This design was run with modified .lib files in place of the original ASAP7 PDK's. Gate delays, capacitances and power were changed (see the excerpt below), so these are not the results of the original ASAP7. The PDK's .lef, .gds and wire RC files are unchanged.

==> src/rtl/ldst_unit.sv <==
// Load/store sequencer: forms base+sext(imm), checks alignment and range, issues one
// memory-stage access and returns load data to writeback.
module ldst_unit #(
    parameter int XLEN     = 64,
    parameter int DEPTH    = 32,
    parameter int ADDR_LSB = 3
) (
    input  logic            i_clk,
    input  logic            i_rst,
    input  logic            i_start,
    input  logic            i_is_load,
    input  logic            i_is_store,
    input  logic [XLEN-1:0] i_base,
    input  logic [11:0]     i_imm,
    input  logic [XLEN-1:0] i_st_data,
    input  logic [4:0]      i_rd,
    input  logic [XLEN-1:0] i_mem_rdata,
    output logic [2:0]      o_mem_sup,
    output logic            o_mem_read,
    output logic            o_mem_write,
    output logic [XLEN-1:0] o_mem_addr,
    output logic [XLEN-1:0] o_mem_wdata,
    output logic            o_busy,
    output logic            o_wb_valid,
    output logic [4:0]      o_wb_rd,
    output logic [XLEN-1:0] o_wb_data,
    output logic            o_done,
    output logic            o_fault,
    output logic [2:0]      o_dbg_state
);

    // Handshake: i_start is a one-cycle request taken only while o_busy=0 (and is_load or
    // is_store set); every accepted request ends with exactly one o_done pulse, and a new
    // i_start is accepted from the cycle after that pulse. Requests seen while busy are dropped.

    localparam logic [2:0] S_IDLE   = 3'd0;
    localparam logic [2:0] S_ADDR   = 3'd1;
    localparam logic [2:0] S_ACCESS = 3'd2;
    localparam logic [2:0] S_WAIT   = 3'd3;
    localparam logic [2:0] S_WB     = 3'd4;
    localparam logic [2:0] S_DONE   = 3'd5;
    localparam logic [2:0] S_FAULT  = 3'd6;

    localparam logic [XLEN-1:0] L_DEPTH = XLEN'(DEPTH);

    logic [2:0]      r_state;
    logic [2:0]      w_next_state;
    logic            r_is_load;
    logic            r_is_store;
    logic [XLEN-1:0] r_base;
    logic [11:0]     r_imm;
    logic [XLEN-1:0] r_st_data;
    logic [4:0]      r_rd;
    logic [XLEN-1:0] r_index;
    logic [4:0]      r_wb_rd;
    logic [XLEN-1:0] r_wb_data;

    logic            w_accept;
    logic [XLEN-1:0] w_ea;
    logic [XLEN-1:0] w_ea_index;
    logic            w_misaligned;
    logic            w_out_of_range;
    logic            w_kind_conflict;
    logic            w_fault;
    logic            w_in_access;

    assign w_accept = (r_state == S_IDLE) && i_start && (i_is_load || i_is_store);

    // Effective address wraps modulo 2^XLEN; the range check applies to the wrapped value.
    assign w_ea            = r_base + {{(XLEN-12){r_imm[11]}}, r_imm};
    assign w_ea_index      = w_ea >> ADDR_LSB;
    assign w_misaligned    = |w_ea[ADDR_LSB-1:0];
    assign w_out_of_range  = (w_ea_index >= L_DEPTH);
    assign w_kind_conflict = r_is_load && r_is_store;
    assign w_fault         = w_misaligned || w_out_of_range || w_kind_conflict;

    always_comb begin
        w_next_state = r_state;
        case (r_state)
            S_IDLE:   if (w_accept) w_next_state = S_ADDR;
            S_ADDR:   w_next_state = w_fault ? S_FAULT : S_ACCESS;
            S_ACCESS: w_next_state = r_is_load ? S_WAIT : S_DONE;
            S_WAIT:   w_next_state = S_WB;
            S_WB:     w_next_state = S_IDLE;
            S_DONE:   w_next_state = S_IDLE;
            S_FAULT:  w_next_state = S_IDLE;
            default:  w_next_state = S_IDLE;
        endcase
    end

    always_ff @(posedge i_clk) begin
        if (i_rst) begin
            r_state    <= S_IDLE;
            r_is_load  <= 1'b0;
            r_is_store <= 1'b0;
            r_base     <= '0;
            r_imm      <= '0;
            r_st_data  <= '0;
            r_rd       <= '0;
            r_index    <= '0;
            r_wb_rd    <= '0;
            r_wb_data  <= '0;
        end else begin
            r_state <= w_next_state;
            if (w_accept) begin
                r_is_load  <= i_is_load;
                r_is_store <= i_is_store;
                r_base     <= i_base;
                r_imm      <= i_imm;
                r_st_data  <= i_st_data;
                r_rd       <= i_rd;
            end
            if (r_state == S_ADDR) begin
                r_index <= w_ea_index;
            end
            // Memory read data is registered by the memory, so it is valid during WAIT.
            if (r_state == S_WAIT) begin
                r_wb_data <= i_mem_rdata;
                r_wb_rd   <= r_rd;
            end
        end
    end

    assign w_in_access = (r_state == S_ACCESS) && !i_rst;

    assign o_mem_sup   = w_in_access ? 3'b011 : 3'b000;
    assign o_mem_read  = w_in_access && r_is_load && !r_is_store;
    assign o_mem_write = w_in_access && r_is_store && !r_is_load;
    assign o_mem_addr  = (r_state == S_ACCESS) ? r_index : '0;
    assign o_mem_wdata = ((r_state == S_ACCESS) && r_is_store) ? r_st_data : '0;

    assign o_busy      = (r_state != S_IDLE);
    assign o_wb_valid  = (r_state == S_WB);
    assign o_wb_rd     = r_wb_rd;
    assign o_wb_data   = r_wb_data;
    assign o_done      = (r_state == S_WB) || (r_state == S_DONE) || (r_state == S_FAULT);
    assign o_fault     = (r_state == S_FAULT);
    assign o_dbg_state = r_state;

endmodule
==> config.mk <==
export PLATFORM = asap7
export DESIGN_NAME = ldst_unit
export DESIGN_NICKNAME = d
export VERILOG_FILES = /design/src/rtl/ldst_unit.sv
export SDC_FILE = /design/constraint.sdc
export NUM_CORES = 1
export LEC_CHECK = 0
export ABC_AREA = 0
export BC_NLDM_LIB_FILES = /design/modified/asap7sc7p5t_AO_RVT_FF_nldm_211120.lib /design/modified/asap7sc7p5t_INVBUF_RVT_FF_nldm_220122.lib /design/modified/asap7sc7p5t_OA_RVT_FF_nldm_211120.lib /design/modified/asap7sc7p5t_SIMPLE_RVT_FF_nldm_211120.lib /design/modified/asap7sc7p5t_SEQ_RVT_FF_nldm_220123.lib
export BUFFER_PORTS_ARGS = -buffer_cell BUFx2_ASAP7_75t_R
export CAP_MARGIN = 20
export CORE_MARGIN = 3
export CORE_UTILIZATION = 25
export CORNER = BC
export CTS_CLUSTER_SIZE = 24
export DETAILED_ROUTE_END_ITERATION = 6
export PLACE_DENSITY_LB_ADDON = 0.12
export SLEW_MARGIN = 25
export SYNTH_ARGS = -nofsm -noshare
export SYNTH_HDL_FRONTEND = slang
export SYNTH_SLANG_ARGS = --single-unit
==> constraint.sdc <==
# times in ps, capacitances in fF
create_clock -name i_clk -period 590 [get_ports i_clk]
set_clock_uncertainty 10 [all_clocks]
set_input_delay 29.5 -clock i_clk [delete_from_list [all_inputs] [get_ports i_clk]]
set_output_delay 29.5 -clock i_clk [all_outputs]
set_load 0.5 [all_outputs]
==> asap7_excerpts/config.mk <==
# Some lines of asap7/config.mk
# A value set with ?= is a default, which the design's own settings replace.
export DONT_USE_CELLS          = *x1p*_ASAP7* *xp*_ASAP7*
export DONT_USE_CELLS          += SDF* ICG*
export PLACE_DENSITY ?= 0.60
export MIN_ROUTING_LAYER       ?= M2
export MIN_CLK_ROUTING_LAYER   ?= M4
export MAX_ROUTING_LAYER       ?= M7
==> asap7_excerpts/tech.lef <==
# Some lines of asap7/lef/asap7_tech_1x_201209.lef
LAYER M2
  TYPE ROUTING ;
  DIRECTION HORIZONTAL ;
  WIDTH 0.018 ;
  PITCH 0.045 0.036 ;
END M2
LAYER M3
  TYPE ROUTING ;
  DIRECTION VERTICAL ;
  PITCH 0.036 ;
  WIDTH 0.018 ;
END M3
LAYER M4
  TYPE ROUTING ;
  DIRECTION HORIZONTAL ;
  PITCH 0.048 ;
  WIDTH 0.024 ;
END M4
LAYER M5
  TYPE ROUTING ;
  DIRECTION VERTICAL ;
  PITCH 0.048 ;
  WIDTH 0.024 ;
END M5
LAYER M6
  TYPE ROUTING ;
  DIRECTION HORIZONTAL ;
  PITCH 0.064 ;
  WIDTH 0.032 ;
END M6
LAYER M7
  TYPE ROUTING ;
  DIRECTION VERTICAL ;
  PITCH 0.064 ;
  WIDTH 0.032 ;
  TYPE ROUTING ;
  DIRECTION VERTICAL ;
END M7
# Some lines of asap7/lef/asap7sc7p5t_28_R_1x_220121a.lef
SITE asap7sc7p5t
  CLASS CORE ;
  SIZE 0.054 BY 0.270 ;
END asap7sc7p5t
==> asap7_excerpts/setRC.tcl <==
# Some lines of asap7/setRC.tcl
# kohm/um and fF/um, for estimates until the routed wires are extracted.
set_layer_rc -layer M2 -resistance 4.62311E-02 -capacitance 1.84542E-01
set_layer_rc -layer M3 -resistance 3.63251E-02 -capacitance 1.53955E-01
set_layer_rc -layer M4 -resistance 2.03083E-02 -capacitance 1.89434E-01
set_layer_rc -layer M5 -resistance 1.93005E-02 -capacitance 1.71593E-01
set_layer_rc -layer M6 -resistance 1.18619E-02 -capacitance 1.76146E-01
set_layer_rc -layer M7 -resistance 1.25311E-02 -capacitance 1.47030E-01
set_wire_rc -signal -resistance 3.23151E-02 -capacitance 1.73323E-01
set_wire_rc -clock -resistance 5.13971E-02 -capacitance 1.44549E-01
==> asap7_excerpts/modified/cells.lib <==
/* Modified .lib (not the original ASAP7 values) */
/* An excerpt, not the whole library; the values are the modified ones that the flow read. Cells:
   for some kinds of gate, the type with the most total area after synthesis (run 1). Some cells of
   the worst setup path after synthesis (run 1) are included. Some of that path's arcs have their
   delay table, with only the index points near the path's slews and loads. Where several tables fit
   an arc's edges, the slowest sets its delay; tables that set no delay on this path are left out.
   Further tables are examples, with their first few index points only. All files have the units and
   conditions of the first. Other cells, attributes and tables are omitted. */
/* /design/modified/asap7sc7p5t_AO_RVT_FF_nldm_211120.lib (modified) */
library (asap7sc7p5t_AO_RVT_FF_nldm_211120) {
  delay_model : table_lookup;
  capacitive_load_unit (1,ff);
  leakage_power_unit : "1pW";
  time_unit : "1ps";
  voltage_unit : "1V";
  nom_voltage : 0.77;
  lu_table_template (delay_template_7x7_x1) {
    variable_1 : input_net_transition;
    variable_2 : total_output_net_capacitance;
  }
  cell (AO21x1_ASAP7_75t_R) {
    area : 0.08748;
    leakage_power () {
      value : 114.001;
    }
    pin (Y) {
      direction : output;
      function : "(A1 * A2) + (B)";
      max_capacitance : 46.08;
    }
    pin (A1) {
      direction : input;
      capacitance : 0.477406;
      rise_capacitance : 0.477406;
      fall_capacitance : 0.47093;
    }
    pin (A2) {
      direction : input;
      capacitance : 0.488313;
      rise_capacitance : 0.488313;
      fall_capacitance : 0.488181;
    }
    pin (B) {
      direction : input;
      capacitance : 0.488537;
      rise_capacitance : 0.48265;
      fall_capacitance : 0.488537;
    }
  }
  cell (AO22x2_ASAP7_75t_R) {
    area : 0.1458;
    pin (Y) {
      direction : output;
      function : "(A1 * A2) + (B1 * B2)";
      max_capacitance : 92.16;
      timing () {
        related_pin : "A2";
        timing_sense : positive_unate;
        timing_type : combinational;
        when : "(A1 * !B1 * B2)";
        cell_fall (delay_template_7x7_x1) {
          index_1 ("5, 10");
          index_2 ("1.44, 2.88, 5.76");
          values ( \
            "18.6396, 21.1547, 25.3028", \
            "19.7787, 22.2858, 26.4425" \
          );
        }
      }
    }
    pin (A1) {
      direction : input;
      capacitance : 0.440982;
      rise_capacitance : 0.440982;
      fall_capacitance : 0.440707;
    }
    pin (A2) {
      direction : input;
      capacitance : 0.479281;
      rise_capacitance : 0.473555;
      fall_capacitance : 0.479281;
    }
    pin (B1) {
      direction : input;
      capacitance : 0.469223;
      rise_capacitance : 0.469223;
      fall_capacitance : 0.463414;
    }
    pin (B2) {
      direction : input;
      capacitance : 0.49955;
      rise_capacitance : 0.49955;
      fall_capacitance : 0.499522;
    }
  }
}
/* /design/modified/asap7sc7p5t_INVBUF_RVT_FF_nldm_220122.lib (modified) */
library (asap7sc7p5t_INVBUF_RVT_FF_nldm_211120) {
  lu_table_template (delay_template_7x7_x1) {
    variable_1 : input_net_transition;
    variable_2 : total_output_net_capacitance;
  }
  power_lut_template (power_template_7x7_x1) {
    variable_1 : input_transition_time;
    variable_2 : total_output_net_capacitance;
  }
  cell (BUFx2_ASAP7_75t_R) {
    area : 0.0729;
    leakage_power () {
      value : 119.161;
    }
    pin (Y) {
      direction : output;
      function : "A";
      max_capacitance : 92.16;
      timing () {
        related_pin : "A";
        timing_sense : positive_unate;
        timing_type : combinational;
        cell_rise (delay_template_7x7_x1) {
          index_1 ("5, 10");
          index_2 ("1.44, 2.88");
          values ( \
            "12.063, 14.2371", \
            "13.5125, 15.681" \
          );
        }
      }
      internal_power () {
        related_pin : "A";
        rise_power (power_template_7x7_x1) {
          index_1 ("5, 10");
          index_2 ("1.44, 2.88");
          values ( \
            "0.326695, 0.341604", \
            "0.316916, 0.329898" \
          );
        }
      }
    }
    pin (A) {
      direction : input;
      capacitance : 0.542419;
      rise_capacitance : 0.542419;
      fall_capacitance : 0.542104;
    }
  }
  cell (INVx1_ASAP7_75t_R) {
    area : 0.04374;
    leakage_power () {
      value : 30.3331;
    }
    pin (Y) {
      direction : output;
      function : "!A";
      max_capacitance : 46.08;
      timing () {
        related_pin : "A";
        timing_sense : negative_unate;
        timing_type : combinational;
        cell_rise (delay_template_7x7_x1) {
          index_1 ("5, 10, 20");
          index_2 ("0.72, 1.44, 2.88");
          values ( \
            "4.47881, 6.18182, 9.51658", \
            "5.75337, 7.632, 10.9517", \
            "7.55712, 10.0525, 13.9846" \
          );
        }
      }
    }
    pin (A) {
      direction : input;
      capacitance : 0.533298;
      rise_capacitance : 0.533269;
      fall_capacitance : 0.533298;
    }
  }
}
/* /design/modified/asap7sc7p5t_OA_RVT_FF_nldm_211120.lib (modified) */
library (asap7sc7p5t_OA_RVT_FF_nldm_211120) {
  lu_table_template (delay_template_7x7_x1) {
    variable_1 : input_net_transition;
    variable_2 : total_output_net_capacitance;
  }
  power_lut_template (power_template_7x7_x1) {
    variable_1 : input_transition_time;
    variable_2 : total_output_net_capacitance;
  }
  cell (OA211x2_ASAP7_75t_R) {
    area : 0.11664;
    leakage_power () {
      value : 194.47;
    }
    pin (Y) {
      direction : output;
      function : "(A1 * B * C) + (A2 * B * C)";
      max_capacitance : 92.16;
      timing () {
        related_pin : "A1";
        timing_sense : positive_unate;
        timing_type : combinational;
        cell_rise (delay_template_7x7_x1) {
          index_1 ("5, 10");
          index_2 ("1.44, 2.88");
          values ( \
            "15.4872, 17.7948", \
            "16.623, 18.854" \
          );
        }
      }
      internal_power () {
        related_pin : "C";
        when : "(!A1 * A2 * B)";
        rise_power (power_template_7x7_x1) {
          index_1 ("5, 10");
          index_2 ("1.44, 2.88, 5.76");
          values ( \
            "0.478905, 0.491424, 0.510693", \
            "0.474463, 0.486559, 0.505995" \
          );
        }
      }
    }
    pin (A1) {
      direction : input;
      capacitance : 0.395051;
      rise_capacitance : 0.391746;
      fall_capacitance : 0.395051;
    }
    pin (A2) {
      direction : input;
      capacitance : 0.416406;
      rise_capacitance : 0.416149;
      fall_capacitance : 0.416406;
    }
    pin (B) {
      direction : input;
      capacitance : 0.319022;
      rise_capacitance : 0.319022;
      fall_capacitance : 0.314112;
    }
    pin (C) {
      direction : input;
      capacitance : 0.326501;
      rise_capacitance : 0.326501;
      fall_capacitance : 0.320574;
    }
  }
}
/* /design/modified/asap7sc7p5t_SIMPLE_RVT_FF_nldm_211120.lib (modified) */
library (asap7sc7p5t_SIMPLE_RVT_FF_nldm_250407) {
  lu_table_template (delay_template_7x7) {
    variable_1 : input_net_transition;
    variable_2 : total_output_net_capacitance;
  }
  cell (AND4x1_ASAP7_75t_R) {
    area : 0.10206;
    cell_leakage_power : 69.3679;
    leakage_power () {
      value : 69.3679;
    }
    pin (Y) {
      direction : output;
      function : "(A * B * C * D)";
      max_capacitance : 46.08;
      timing () {
        related_pin : "C";
        timing_sense : positive_unate;
        timing_type : combinational;
        cell_rise (delay_template_7x7) {
          index_1 ("10, 20, 40");
          index_2 ("0.72, 1.44");
          values ( \
            "22.1996, 25.1167", \
            "23.6506, 26.5602", \
            "25.8712, 28.8741" \
          );
        }
      }
    }
    pin (A) {
      direction : input;
      capacitance : 0.578679;
      rise_capacitance : 0.577621;
      fall_capacitance : 0.578679;
    }
    pin (B) {
      direction : input;
      capacitance : 0.540196;
      rise_capacitance : 0.540196;
      fall_capacitance : 0.530918;
    }
    pin (C) {
      direction : input;
      capacitance : 0.538658;
      rise_capacitance : 0.538658;
      fall_capacitance : 0.528556;
    }
    pin (D) {
      direction : input;
      capacitance : 0.554449;
      rise_capacitance : 0.554449;
      fall_capacitance : 0.543706;
    }
  }
  cell (MAJx2_ASAP7_75t_R) {
    area : 0.13122;
    cell_leakage_power : 232.994;
    leakage_power () {
      value : 232.994;
    }
    pin (Y) {
      direction : output;
      function : "(A * B) + (A * C) + (B * C)";
      max_capacitance : 92.16;
      timing () {
        related_pin : "A";
        timing_sense : positive_unate;
        timing_type : combinational;
        cell_rise (delay_template_7x7) {
          index_1 ("5, 10");
          index_2 ("1.44, 2.88");
          values ( \
            "17.5831, 20.3034", \
            "19.1113, 21.8274" \
          );
        }
      }
    }
    pin (A) {
      direction : input;
      capacitance : 0.534672;
      rise_capacitance : 0.534672;
      fall_capacitance : 0.534424;
    }
    pin (B) {
      direction : input;
      capacitance : 1.01307;
      rise_capacitance : 1.00412;
      fall_capacitance : 1.01307;
    }
    pin (C) {
      direction : input;
      capacitance : 0.872419;
      rise_capacitance : 0.870353;
      fall_capacitance : 0.872419;
    }
  }
  cell (NAND2x1_ASAP7_75t_R) {
    area : 0.08748;
    cell_leakage_power : 119.757;
    leakage_power () {
      value : 119.757;
    }
    pin (Y) {
      direction : output;
      function : "(!A) + (!B)";
      max_capacitance : 46.08;
      timing () {
        related_pin : "A";
        timing_sense : negative_unate;
        timing_type : combinational;
        cell_rise (delay_template_7x7) {
          index_1 ("5, 10");
          index_2 ("0.72, 1.44");
          values ( \
            "7.52229, 9.46448", \
            "9.11216, 11.066" \
          );
        }
      }
    }
    pin (A) {
      direction : input;
      capacitance : 0.787655;
      rise_capacitance : 0.787655;
      fall_capacitance : 0.763076;
    }
    pin (B) {
      direction : input;
      capacitance : 0.788801;
      rise_capacitance : 0.787626;
      fall_capacitance : 0.788801;
    }
  }
  cell (NOR2x1_ASAP7_75t_R) {
    area : 0.08748;
    cell_leakage_power : 79.8188;
    leakage_power () {
      value : 79.8188;
    }
    pin (Y) {
      direction : output;
      function : "(!A * !B)";
      max_capacitance : 46.08;
      timing () {
        related_pin : "A";
        timing_sense : negative_unate;
        timing_type : combinational;
        cell_rise (delay_template_7x7) {
          index_1 ("5, 10");
          index_2 ("0.72, 1.44, 2.88");
          values ( \
            "5.21697, 6.66946, 9.51034", \
            "6.15405, 7.6529, 10.508" \
          );
        }
      }
    }
    pin (A) {
      direction : input;
      capacitance : 0.882446;
      rise_capacitance : 0.852728;
      fall_capacitance : 0.882446;
    }
    pin (B) {
      direction : input;
      capacitance : 0.894394;
      rise_capacitance : 0.894394;
      fall_capacitance : 0.892806;
    }
  }
  cell (OR2x2_ASAP7_75t_R) {
    area : 0.08748;
    cell_leakage_power : 129.227;
    leakage_power () {
      value : 129.227;
    }
    pin (Y) {
      direction : output;
      function : "(A) + (B)";
      max_capacitance : 92.16;
    }
    pin (A) {
      direction : input;
      capacitance : 0.424848;
      rise_capacitance : 0.415518;
      fall_capacitance : 0.424848;
    }
    pin (B) {
      direction : input;
      capacitance : 0.423311;
      rise_capacitance : 0.423311;
      fall_capacitance : 0.422889;
    }
  }
  cell (OR4x1_ASAP7_75t_R) {
    area : 0.10206;
    pin (Y) {
      direction : output;
      function : "(A) + (B) + (C) + (D)";
      max_capacitance : 46.08;
      timing () {
        related_pin : "D";
        timing_sense : positive_unate;
        timing_type : combinational;
        cell_fall (delay_template_7x7) {
          index_1 ("5, 10");
          index_2 ("0.72, 1.44");
          values ( \
            "17.8342, 19.8486", \
            "18.3907, 20.4036" \
          );
        }
      }
    }
    pin (A) {
      direction : input;
      capacitance : 0.486128;
      rise_capacitance : 0.486128;
      fall_capacitance : 0.484981;
    }
    pin (B) {
      direction : input;
      capacitance : 0.454097;
      rise_capacitance : 0.445587;
      fall_capacitance : 0.454097;
    }
    pin (C) {
      direction : input;
      capacitance : 0.453127;
      rise_capacitance : 0.443753;
      fall_capacitance : 0.453127;
    }
    pin (D) {
      direction : input;
      capacitance : 0.466528;
      rise_capacitance : 0.456336;
      fall_capacitance : 0.466528;
    }
  }
  cell (OR5x1_ASAP7_75t_R) {
    area : 0.11664;
    pin (Y) {
      direction : output;
      function : "(A) + (B) + (C) + (D) + (E)";
      max_capacitance : 46.08;
      timing () {
        related_pin : "A";
        timing_sense : positive_unate;
        timing_type : combinational;
        cell_fall (delay_template_7x7) {
          index_1 ("5, 10");
          index_2 ("0.72, 1.44, 2.88");
          values ( \
            "17.3736, 19.5999, 23.2098", \
            "18.0741, 20.3014, 23.9069" \
          );
        }
      }
    }
    pin (A) {
      direction : input;
      capacitance : 0.419832;
      rise_capacitance : 0.419832;
      fall_capacitance : 0.418423;
    }
    pin (B) {
      direction : input;
      capacitance : 0.386634;
      rise_capacitance : 0.378202;
      fall_capacitance : 0.386634;
    }
    pin (C) {
      direction : input;
      capacitance : 0.385151;
      rise_capacitance : 0.37631;
      fall_capacitance : 0.385151;
    }
    pin (D) {
      direction : input;
      capacitance : 0.385451;
      rise_capacitance : 0.375924;
      fall_capacitance : 0.385451;
    }
    pin (E) {
      direction : input;
      capacitance : 0.41562;
      rise_capacitance : 0.405486;
      fall_capacitance : 0.41562;
    }
  }
  cell (TIELOx1_ASAP7_75t_R) {
    area : 0.04374;
    cell_leakage_power : 1.49701;
    leakage_power () {
      value : 1.49701;
    }
    pin (L) {
      direction : output;
      function : "0";
    }
  }
  cell (XNOR2x2_ASAP7_75t_R) {
    area : 0.16038;
    cell_leakage_power : 191.413;
    leakage_power () {
      value : 191.413;
    }
    pin (Y) {
      direction : output;
      function : "(A * B) + (!A * !B)";
      max_capacitance : 92.16;
      timing () {
        related_pin : "A";
        timing_sense : negative_unate;
        timing_type : combinational;
        when : "!B";
        cell_fall (delay_template_7x7) {
          index_1 ("10, 20");
          index_2 ("1.44, 2.88");
          values ( \
            "21.9687, 24.1589", \
            "23.9984, 26.179" \
          );
        }
      }
    }
    pin (A) {
      direction : input;
      capacitance : 0.757568;
      rise_capacitance : 0.753081;
      fall_capacitance : 0.757568;
    }
    pin (B) {
      direction : input;
      capacitance : 0.710038;
      rise_capacitance : 0.710038;
      fall_capacitance : 0.642752;
    }
  }
  cell (XOR2x2_ASAP7_75t_R) {
    area : 0.16038;
    pin (Y) {
      direction : output;
      function : "(A * !B) + (!A * B)";
      max_capacitance : 92.16;
      timing () {
        related_pin : "B";
        timing_sense : non_unate;
        timing_type : combinational;
        cell_rise (delay_template_7x7) {
          index_1 ("20, 40");
          index_2 ("1.44, 2.88");
          values ( \
            "24.0995, 26.3293", \
            "27.8639, 30.0839" \
          );
        }
      }
    }
    pin (A) {
      direction : input;
      capacitance : 0.697078;
      rise_capacitance : 0.643103;
      fall_capacitance : 0.697078;
    }
    pin (B) {
      direction : input;
      capacitance : 0.757218;
      rise_capacitance : 0.757218;
      fall_capacitance : 0.75264;
    }
  }
}
/* /design/modified/asap7sc7p5t_SEQ_RVT_FF_nldm_220123.lib (modified) */
library (asap7sc7p5t_SEQ_RVT_FF_nldm_220123) {
  lu_table_template (delay_template_7x7) {
    variable_1 : input_net_transition;
    variable_2 : total_output_net_capacitance;
  }
  power_lut_template (passive_power_template_7x1) {
    variable_1 : input_transition_time;
  }
  cell (DFFHQNx1_ASAP7_75t_R) {
    area : 0.2916;
    leakage_power () {
      value : 146.177;
    }
    pin (QN) {
      direction : output;
      function : "IQN";
      max_capacitance : 46.08;
      timing () {
        related_pin : "CLK";
        timing_sense : non_unate;
        timing_type : rising_edge;
        cell_rise (delay_template_7x7) {
          index_1 ("5, 10");
          index_2 ("2.88, 5.76, 11.52");
          values ( \
            "37.0036, 44.9351, 58.8188", \
            "38.3428, 46.2921, 60.1872" \
          );
        }
      }
    }
    pin (CLK) {
      direction : input;
      capacitance : 0.391508;
      rise_capacitance : 0.388087;
      fall_capacitance : 0.391508;
      internal_power () {
        when : "(!D * !QN)";
        fall_power (passive_power_template_7x1) {
          index_1 ("5, 10");
          values ( \
            "0.956219, 0.9485" \
          );
        }
      }
    }
    pin (D) {
      direction : input;
      capacitance : 0.466012;
      rise_capacitance : 0.466012;
      fall_capacitance : 0.464442;
    }
    ff (IQN,IQNN) {
      clocked_on : "CLK";
      next_state : "!D";
    }
  }
}
The following results are with the modified .lib, not the original.
The excerpt's cells in the synthesized netlist (run 1).
Cells by type: DFFHQNx1 (number 280, area of all instances 81.648 um2); OA211x2 (number 293, area of all instances 34.176 um2); BUFx2 (number 437, area of all instances 31.857 um2); NAND2x1 (number 275, area of all instances 24.057 um2); NOR2x1 (number 153, area of all instances 13.384 um2); XNOR2x2 (number 76, area of all instances 12.189 um2); OR2x2 (number 95, area of all instances 8.311 um2); XOR2x2 (number 42, area of all instances 6.736 um2); AO21x1 (number 72, area of all instances 6.299 um2); OR5x1 (number 51, area of all instances 5.949 um2); INVx1 (number 111, area of all instances 4.855 um2); AND4x1 (number 46, area of all instances 4.695 um2); OR4x1 (number 24, area of all instances 2.449 um2); AO22x2 (number 4, area of all instances 0.583 um2); MAJx2 (number 2, area of all instances 0.262 um2); TIELOx1 (number 1, area of all instances 0.044 um2); types not in the excerpt (31) (number 313, area of all instances 36.727 um2); total (number 2275, area of all instances 274.221 um2).

Worst setup path after synthesis (run 1), arc by arc. No wires, ideal clock.

Kind: register -> register. Launch clock arrival: 0.0 ps.

Arcs: DFFHQNx1 (arc CLK to QN, edge in and out rise to rise, input transition 0.0 ps, fanout 6, load 3.65 fF, cell delay 37.8 ps, arrival at the output 37.8 ps); XOR2x2 (arc B to Y, edge in and out rise to rise, input transition 26.3 ps, fanout 4, load 2.66 fF, cell delay 27.2 ps, arrival at the output 64.9 ps); AND4x1 (arc C to Y, edge in and out rise to rise, input transition 10.9 ps, fanout 2, load 1.02 fF, cell delay 23.5 ps, arrival at the output 88.5 ps); AND4x1 (arc D to Y, edge in and out rise to rise, input transition 12.3 ps, fanout 3, load 2.28 fF, cell delay 28.4 ps, arrival at the output 116.8 ps); AO211x2 (arc A2 to Y, edge in and out rise to rise, input transition 19.8 ps, fanout 3, load 2.23 fF, cell delay 24.6 ps, arrival at the output 141.4 ps); XNOR2x2 (arc A to Y, edge in and out rise to fall, input transition 11.9 ps, fanout 2, load 0.83 fF, cell delay 21.4 ps, arrival at the output 162.8 ps); OR5x1 (arc A to Y, edge in and out fall to fall, input transition 6.0 ps, fanout 1, load 0.47 fF, cell delay 16.7 ps, arrival at the output 179.6 ps); OR4x1 (arc D to Y, edge in and out fall to fall, input transition 7.0 ps, fanout 1, load 0.48 fF, cell delay 17.4 ps, arrival at the output 197.0 ps); OR4x1 (arc A to Y, edge in and out fall to fall, input transition 6.1 ps, fanout 1, load 0.47 fF, cell delay 14.6 ps, arrival at the output 211.6 ps); OR4x1 (arc D to Y, edge in and out fall to fall, input transition 6.0 ps, fanout 1, load 0.39 fF, cell delay 17.0 ps, arrival at the output 228.6 ps); OR5x1 (arc D to Y, edge in and out fall to fall, input transition 5.7 ps, fanout 1, load 0.48 fF, cell delay 21.1 ps, arrival at the output 249.7 ps); AO22x2 (arc A2 to Y, edge in and out fall to fall, input transition 7.0 ps, fanout 1, load 0.46 fF, cell delay 17.4 ps, arrival at the output 267.1 ps).

Arrival time: 267.1 ps. Required time: 574.0 ps. Slack: 306.9 ps.

The following results are with the modified .lib, not the original.
==> results of run 1 <==
cells in the mapped netlist (all sizes together):
cell and count:
AND2 37, AO31 1, AND5 7, XNOR2 78, AO22 31, NOR3 3, NAND3 5, OR2 95
DFFHQN 280, OA222 1, OA22 10, AO21 72, NAND2 275, AND4 48, NOR2 153, OR5 51
AND3 28, INV 112, AOI211 9, AO221 10, OA221 1, OA211 293, OR3 45, OA21 40
AO211 6, AOI21 16, MAJ 2, AOI221 1, BUF 458, AO32 5, XOR2 42, OA31 3
OAI21 20, OR4 24, AOI22 7, OAI22 5, TIELO 1
cell type report:
type / instances / area (sq um) / area share
Timing Repair Buffer: 1092 / 81.2 / 0.241
Sequential cell: 280 / 81.7 / 0.242
Tie cell: 4 / 0.175 / 0.000518
Tap cell: 303 / 8.84 / 0.0262
Inverter: 112 / 4.97 / 0.0147
Clock buffer: 25 / 6.79 / 0.0201
Clock inverter: 6 / 0.452 / 0.00134
Multi-Input combinational cell: 1424 / 153 / 0.454
power groups by stage:
stage	clock [uW]	sequential [uW]	combinational, uW
3_5_place_dp	0	1150	754
4_1_cts	730	1120	876
3_3_place_gp	0	1150	753
5_1_grt	752	1130	940
2_1_floorplan	0	1110	762
6_report	714	1120	908
through the flow:
stage          hold WS (ps)  utilization  cell area, sq um  power (uW)
2_1_floorplan          35.2            -               274        1870
3_3_place_gp           31.1        0.260               281        1900
3_5_place_dp           31.1        0.261               282        1900
4_1_cts               -24.6        0.303               327        2730
5_1_grt              -0.412        0.313               337        2820
6_report               4.18        0.313               337        2740
cell families after synthesis:
logic type / count (synthesis) / share of synthesized area
and+or+nand+nor: 771 / 0.259
buffers and inverters: 570 / 0.143
other: 1 / 0.000160
adders and majority gates: 2 / 0.000957
xor gates and xnor gates: 120 / 0.0703
AOI/OAI and AO/OA: 531 / 0.228
DFF: 280 / 0.298
worst max-delay path, stage by stage (launching register included):
cell and delay [ps]:
DFFHQNx2 71, INVx4 47, OR5x1 36, AO22x2 21, AO221x1 34, OA21x2 20
AND4x1 11, OR5x1 19, OR4x1 18, OR4x1 18, OR5x1 22, AO22x2 18
registers in the layout (all words and copies together), names as in the netlist:
name and flops:
r_is_load 1, o_wb_rd 5, r_base 64, r_index 61, o_dbg_state 3, o_wb_data 64, r_st_data 64, r_rd 5
r_is_store 1, r_imm 12
layer usage:
metal / track usage / routed length (um) / vias up / part of all wire
M5: 0.0278 / 588 / 0 / 0.062
M2: 0.150 / 3670 / 12700 / 0.39
M1: - / - / 8902 / -
M3: 0.134 / 4270 / 1078 / 0.45
M6: 0 / 0 / 0 / 0
M7: 0 / 0 / - / 0
M4: 0.0308 / 889 / 304 / 0.094
how the worst max path moves through the flow:
stage	slack [ps]	cells past startpoint	end	startpoint
floorplan	307	11	o_dbg_state[2]	r_base[8]
detailed placement	221	11	o_dbg_state[2]	r_imm[11]
finish	218	11	o_dbg_state[2]	r_imm[11]
global route	205	11	o_dbg_state[2]	r_imm[11]
CTS	224	11	o_dbg_state[2]	r_imm[11]
global placement	222	11	o_dbg_state[2]	r_imm[11]
==> impl_metrics.tcl, run 1 <==
set metrics [dict create \
    status "completed" \
    required_ps 640 \
    track_usage 0.0701 \
    syn_area_per_cell_sq_um 0.121 \
    tightest_slew_ps 237 \
    cts.sinks 280 \
    power_frac_comb 0.331 \
    drtPass1Iterations 4 \
    synth_area_leaders "DFFHQNx1 (30%), OA211x2 (12%), BUFx2 (12%), NAND2x1 (8.8%), NOR2x1 (4.9%)" \
    pwr-share-clk 0.260 \
    timing.rr.end "o_dbg_state[2]" \
    synth_warnings 1 \
    dieArea_sq_um 1530 \
    worstRegToRegCells 11 \
    post-route-drc-count 0 \
    synth_seq_cells 280 \
    seqPwrFrac 0.409 \
    arrival_ps 422 \
    h-tree-depth 1 \
    slew_headroom 0.258 \
    postCtsSetupRepairBufs 0 \
    dieWidth_um 39.1 \
    dpl.cell_count 2554 \
    crit_type "reg2reg" \
    clk_pin_slew_ps 12 \
    diodes 0 \
    fin_cells 3246 \
    final_nets 3146 \
    finalHoldViolCount 0 \
    r2r_start "r_imm[11]" \
    wire_per_inst_um 2.90 \
    min_period_over_period 0.630 \
    fillers 5243 \
    clockBufferDepth 3 \
    io_buffers 418 \
    vias 22900 \
    p_sw_uw 578 \
    power.internal_uw 2170 \
    cts-root-buf "BUFx8" \
    grt_pass1_wl_mm 13.2 \
    core_area_sq_um 1080 \
    final_layout_size_suffix_gt1_frac 0.592 \
    fin_tns_setup_ps 0 \
    finalCriticalPeriod_ps 372 \
    leakagePower_uw 0.299 \
    syn_area_sq_um 274 \
    rsz0062_at_grt "false" \
    overflow 0 \
    final_cell_mix "BUFx2 (1078), OA211x2 (293), DFFHQNx1 (279), NAND2x1 (274), NOR2x1 (153)" \
    wirelength_mm 9.42 \
    min-delay-start "i_base[44]" \
    areaGrowthSynthToFinish_pct 23.1 \
    power_density_nw_per_um2 8130 \
    cts_buffers 18 \
    start_kind "register" \
    max_freq_ghz 2.69 \
    min_to "r_base[44]" \
    drtIter0Drc 420 \
    start_util 0.254 \
    synth_cell_types 47 \
    postCtsHoldBufs 519 \
    yosysSeqAreaShare 0.298 \
    synth_top_area_share 0.298 \
    pin_count 423 \
    grt_max_degree 146 \
    switching_share 0.210 \
    dp_hpwl_mm 7.15 \
    mostFrequentLayoutCell "BUFx2" \
    first_global_vias 20800 \
    setup_violations 0 \
    die_h_um 39.1 \
    post-place-ws_ps 221 \
    endpoint_kind "register" \
    yosysTopAreaCell "DFFHQNx1" \
    path_max_fanout 83 \
    cap_viol_max_count 0 \
    cts_tree "done" \
    layout_setup_ws_ps 218 \
    clock_latency_ps 65 \
    synth_cells 2275 \
    via_per_inst 7.07 \
    place_congestion 0.562 \
    rows 121 \
    cts_resized 0 \
    irDropWorstVdd_v 0.00332 \
    drv_slew 0 \
    holdPathStages 5 \
    hp-class "in2reg" \
    r2r_slack_ps 218 \
    postRouteAntennaNets 0 \
]
No activity file was read; power rests on OpenSTA's default activity.
==> run 2, diff against run 1 <==
- ABC_AREA: 0 -> 1
- clock period: 590 -> 300 ps (I/O delays scaled with it)
The following results are with the modified .lib, not the original.
==> impl_metrics.tcl, run 2 <==
set metrics [dict create \
    cts_buffers 20 \
    pin_count 423 \
    min-delay-start "i_rst" \
    fillers 5820 \
    synth_cell_types 28 \
    worstRegToRegCells 20 \
    drtIter0Drc 379 \
    io_buffers 418 \
    wire_per_inst_um 2.56 \
    fin_tns_setup_ps 0 \
    start_util 0.253 \
    vias 26000 \
    synth_area_leaders "DFFHQNx1 (28%), NOR2x1 (11%), NAND2x1 (10%), OA211x2 (9.1%), BUFx2 (8.3%)" \
    synth_warnings 1 \
    yosysSeqAreaShare 0.275 \
    grt_max_degree 68 \
    areaGrowthSynthToFinish_pct 36.7 \
    min_to "r_index[5]" \
    dieWidth_um 40.4 \
    crit_type "reg2reg" \
    rows 126 \
    drtPass1Iterations 4 \
    dp_hpwl_mm 8.31 \
    finalHoldViolCount 0 \
    arrival_ps 337 \
    status "completed" \
    die_h_um 40.4 \
    start_kind "register" \
    postRouteAntennaNets 0 \
    syn_area_sq_um 297 \
    clk_pin_slew_ps 12 \
    cts.sinks 280 \
    syn_area_per_cell_sq_um 0.115 \
    synthArstFlopShare 0 \
    power_density_nw_per_um2 14500 \
    tightest_slew_ps 128 \
    wirelength_mm 10.6 \
    place_congestion 0.602 \
    rsz0062_at_grt "true" \
    irDropWorstVdd_v 0.00584 \
    cts_tree "done" \
    finalCriticalPeriod_ps 293 \
    cts-root-buf "BUFx8" \
    first_global_vias 22800 \
    holdPathStages 6 \
    drv_slew 0 \
    synth_seq_cells 280 \
    setup_violations 0 \
    overflow 0 \
    mostFrequentLayoutCell "BUFx2" \
    post-route-drc-count 0 \
    required_ps 344 \
    grt_pass1_wl_mm 14.3 \
    synth_top_area_share 0.275 \
    leakagePower_uw 0.355 \
    final_cell_mix "BUFx2 (1479), NOR2x1 (383), NAND2x1 (341), INVx1 (288), DFFHQNx1 (279)" \
    dieArea_sq_um 1640 \
    min_period_over_period 0.977 \
    clock_latency_ps 68 \
    h-tree-depth 1 \
    cap_viol_max_count 0 \
    core_area_sq_um 1170 \
    ys.flop_type "DFFHQNx1" \
    path_max_fanout 10 \
    r2r_start "r_imm[11]" \
    yosysTopAreaCell "DFFHQNx1" \
    via_per_inst 6.29 \
    max_freq_ghz 3.41 \
    final_layout_size_suffix_gt1_frac 0.545 \
    slew_headroom 0.600 \
    yosysMostFrequentCell "NOR2x1" \
    timing.rr.end "o_dbg_state[2]" \
    r2r_slack_ps 7 \
    clockBufferDepth 3 \
    final_nets 4018 \
    diodes 0 \
    endpoint_kind "register" \
    hp-class "in2reg" \
    synth_cells 2580 \
    postLayoutCellArea_sq_um 405 \
    track_usage 0.0723 \
    postPlaceCellArea_sq_um 314 \
    synth_common_cells "NOR2x1 (388), NAND2x1 (351), BUFx2 (339)" \
]
==> run 2: cell types whose count changed after synthesis, moves of 33 or more <==
cell     before  now
XOR2x2       42   75
OAI21x1      20  192
AND4x1       46    0
NAND2x1     275  351
OA211x2     293  231
NOR2x1      153  388
INVx1       111  293
AOI21x1      16  125
BUFx2       437  339
OR5x1        51    0
OR2x2        95    5
OR3x1        45    0
==> run 2: final cells by class <==
class | count | area [sq um] | area share
repair buffers | 1552 | 116 | 0.287
well taps | 316 | 9.21 | 0.0227
inverters | 307 | 13.8 | 0.0340
flip-flops and latches | 280 | 81.7 | 0.202
tie cells | 4 | 0.175 | 0.000432
multi-input cells | 1639 | 175 | 0.432
clock inverters | 9 | 1.44 | 0.00356
clock buffers | 27 | 7.41 | 0.0183
==> run 2: worst max path at each step <==
stage               from             end  slack, ps
2_1_floorplan  r_imm[11]  o_dbg_state[2]         55
3_3_place_gp   r_imm[11]  o_dbg_state[2]         11
3_5_place_dp   r_imm[11]  o_dbg_state[2]         11
4_1_cts        r_imm[11]  o_dbg_state[2]          3
5_1_grt        r_imm[11]  o_dbg_state[2]          1
6_report       r_imm[11]  o_dbg_state[2]          7
==> run 2: metrics by stage <==
| step | worst slack [ps] | instances | power, uW | utilization | hold WS [ps] |
|---|---|---|---|---|---|
| 3_3_place_gp | 11.0 | 3002 | 3900 | 0.268 | 19.4 |
| 2_1_floorplan | 54.9 | 2583 | 3750 | - | 7.21 |
| 6_report | 7.05 | 4134 | 5870 | 0.346 | 3.16 |
| 4_1_cts | 2.59 | 3648 | 5670 | 0.314 | -49.6 |
| 5_1_grt | 1.37 | 4134 | 6030 | 0.346 | 1.64 |
| 3_5_place_dp | 11.2 | 3002 | 3900 | 0.268 | 19.3 |
==> run 2: cell families (layout without fill, tap and decap cells) <==
| group | after synthesis | after routing | share of synthesized area |
|---|---|---|---|
| other | 1 | 4 | 0.000148 |
| buffers and inverters | 660 | 1895 | 0.137 |
| XOR/XNOR | 136 | 136 | 0.0742 |
| flip-flops | 280 | 280 | 0.275 |
| AO/OA/AOI/OAI | 683 | 683 | 0.258 |
| AND/OR/NAND/NOR | 820 | 820 | 0.255 |
==> run 2: repair_timing <==
action / 4_1_cts / 5_1_grt
gates resized for setup: 0 / 37
hold buffers: 610 / 451
setup buffers: 0 / 30
setup endpoints to repair: 0 / 20
hold endpoints to repair: 241 / 235
==> run 2: power breakdown <==
part           switching, uW  internal, uW
Sequential               105          2080
Clock                    508          1020
Combinational            734          1420
==> run 2: critical path, cell delays in order, from the launching register on <==
cell and delay (ps):
DFFHQNx2 40, BUFx12f 16, BUFx3 16, BUFx4f 15
XOR2x2 24, NAND2x2 8, BUFx3 13, NOR2x1 12
NAND2x2 12, NOR2x1 9, AND2x2 16, OAI21x1 7
NAND2x1 9, NOR2x1 6, NOR2x1 9, NOR2x1 6
NAND2x1 8, NOR2x1 6, NAND3x1 12, OAI21x1 6
AOI21x1 10
==> run 2: routing by layer <==
layer | share of wire | wire length (um) | vias up | global-route usage
M3 | 0.49 | 5150 | 1102 | 0.151
M6 | 0 | 0 | 0 | 0
M5 | 0.056 | 591 | 0 | 0.0231
M7 | 0 | 0 | - | 0
M2 | 0.37 | 3930 | 14100 | 0.149
M1 | - | - | 10500 | -
M4 | 0.086 | 914 | 298 | 0.0276
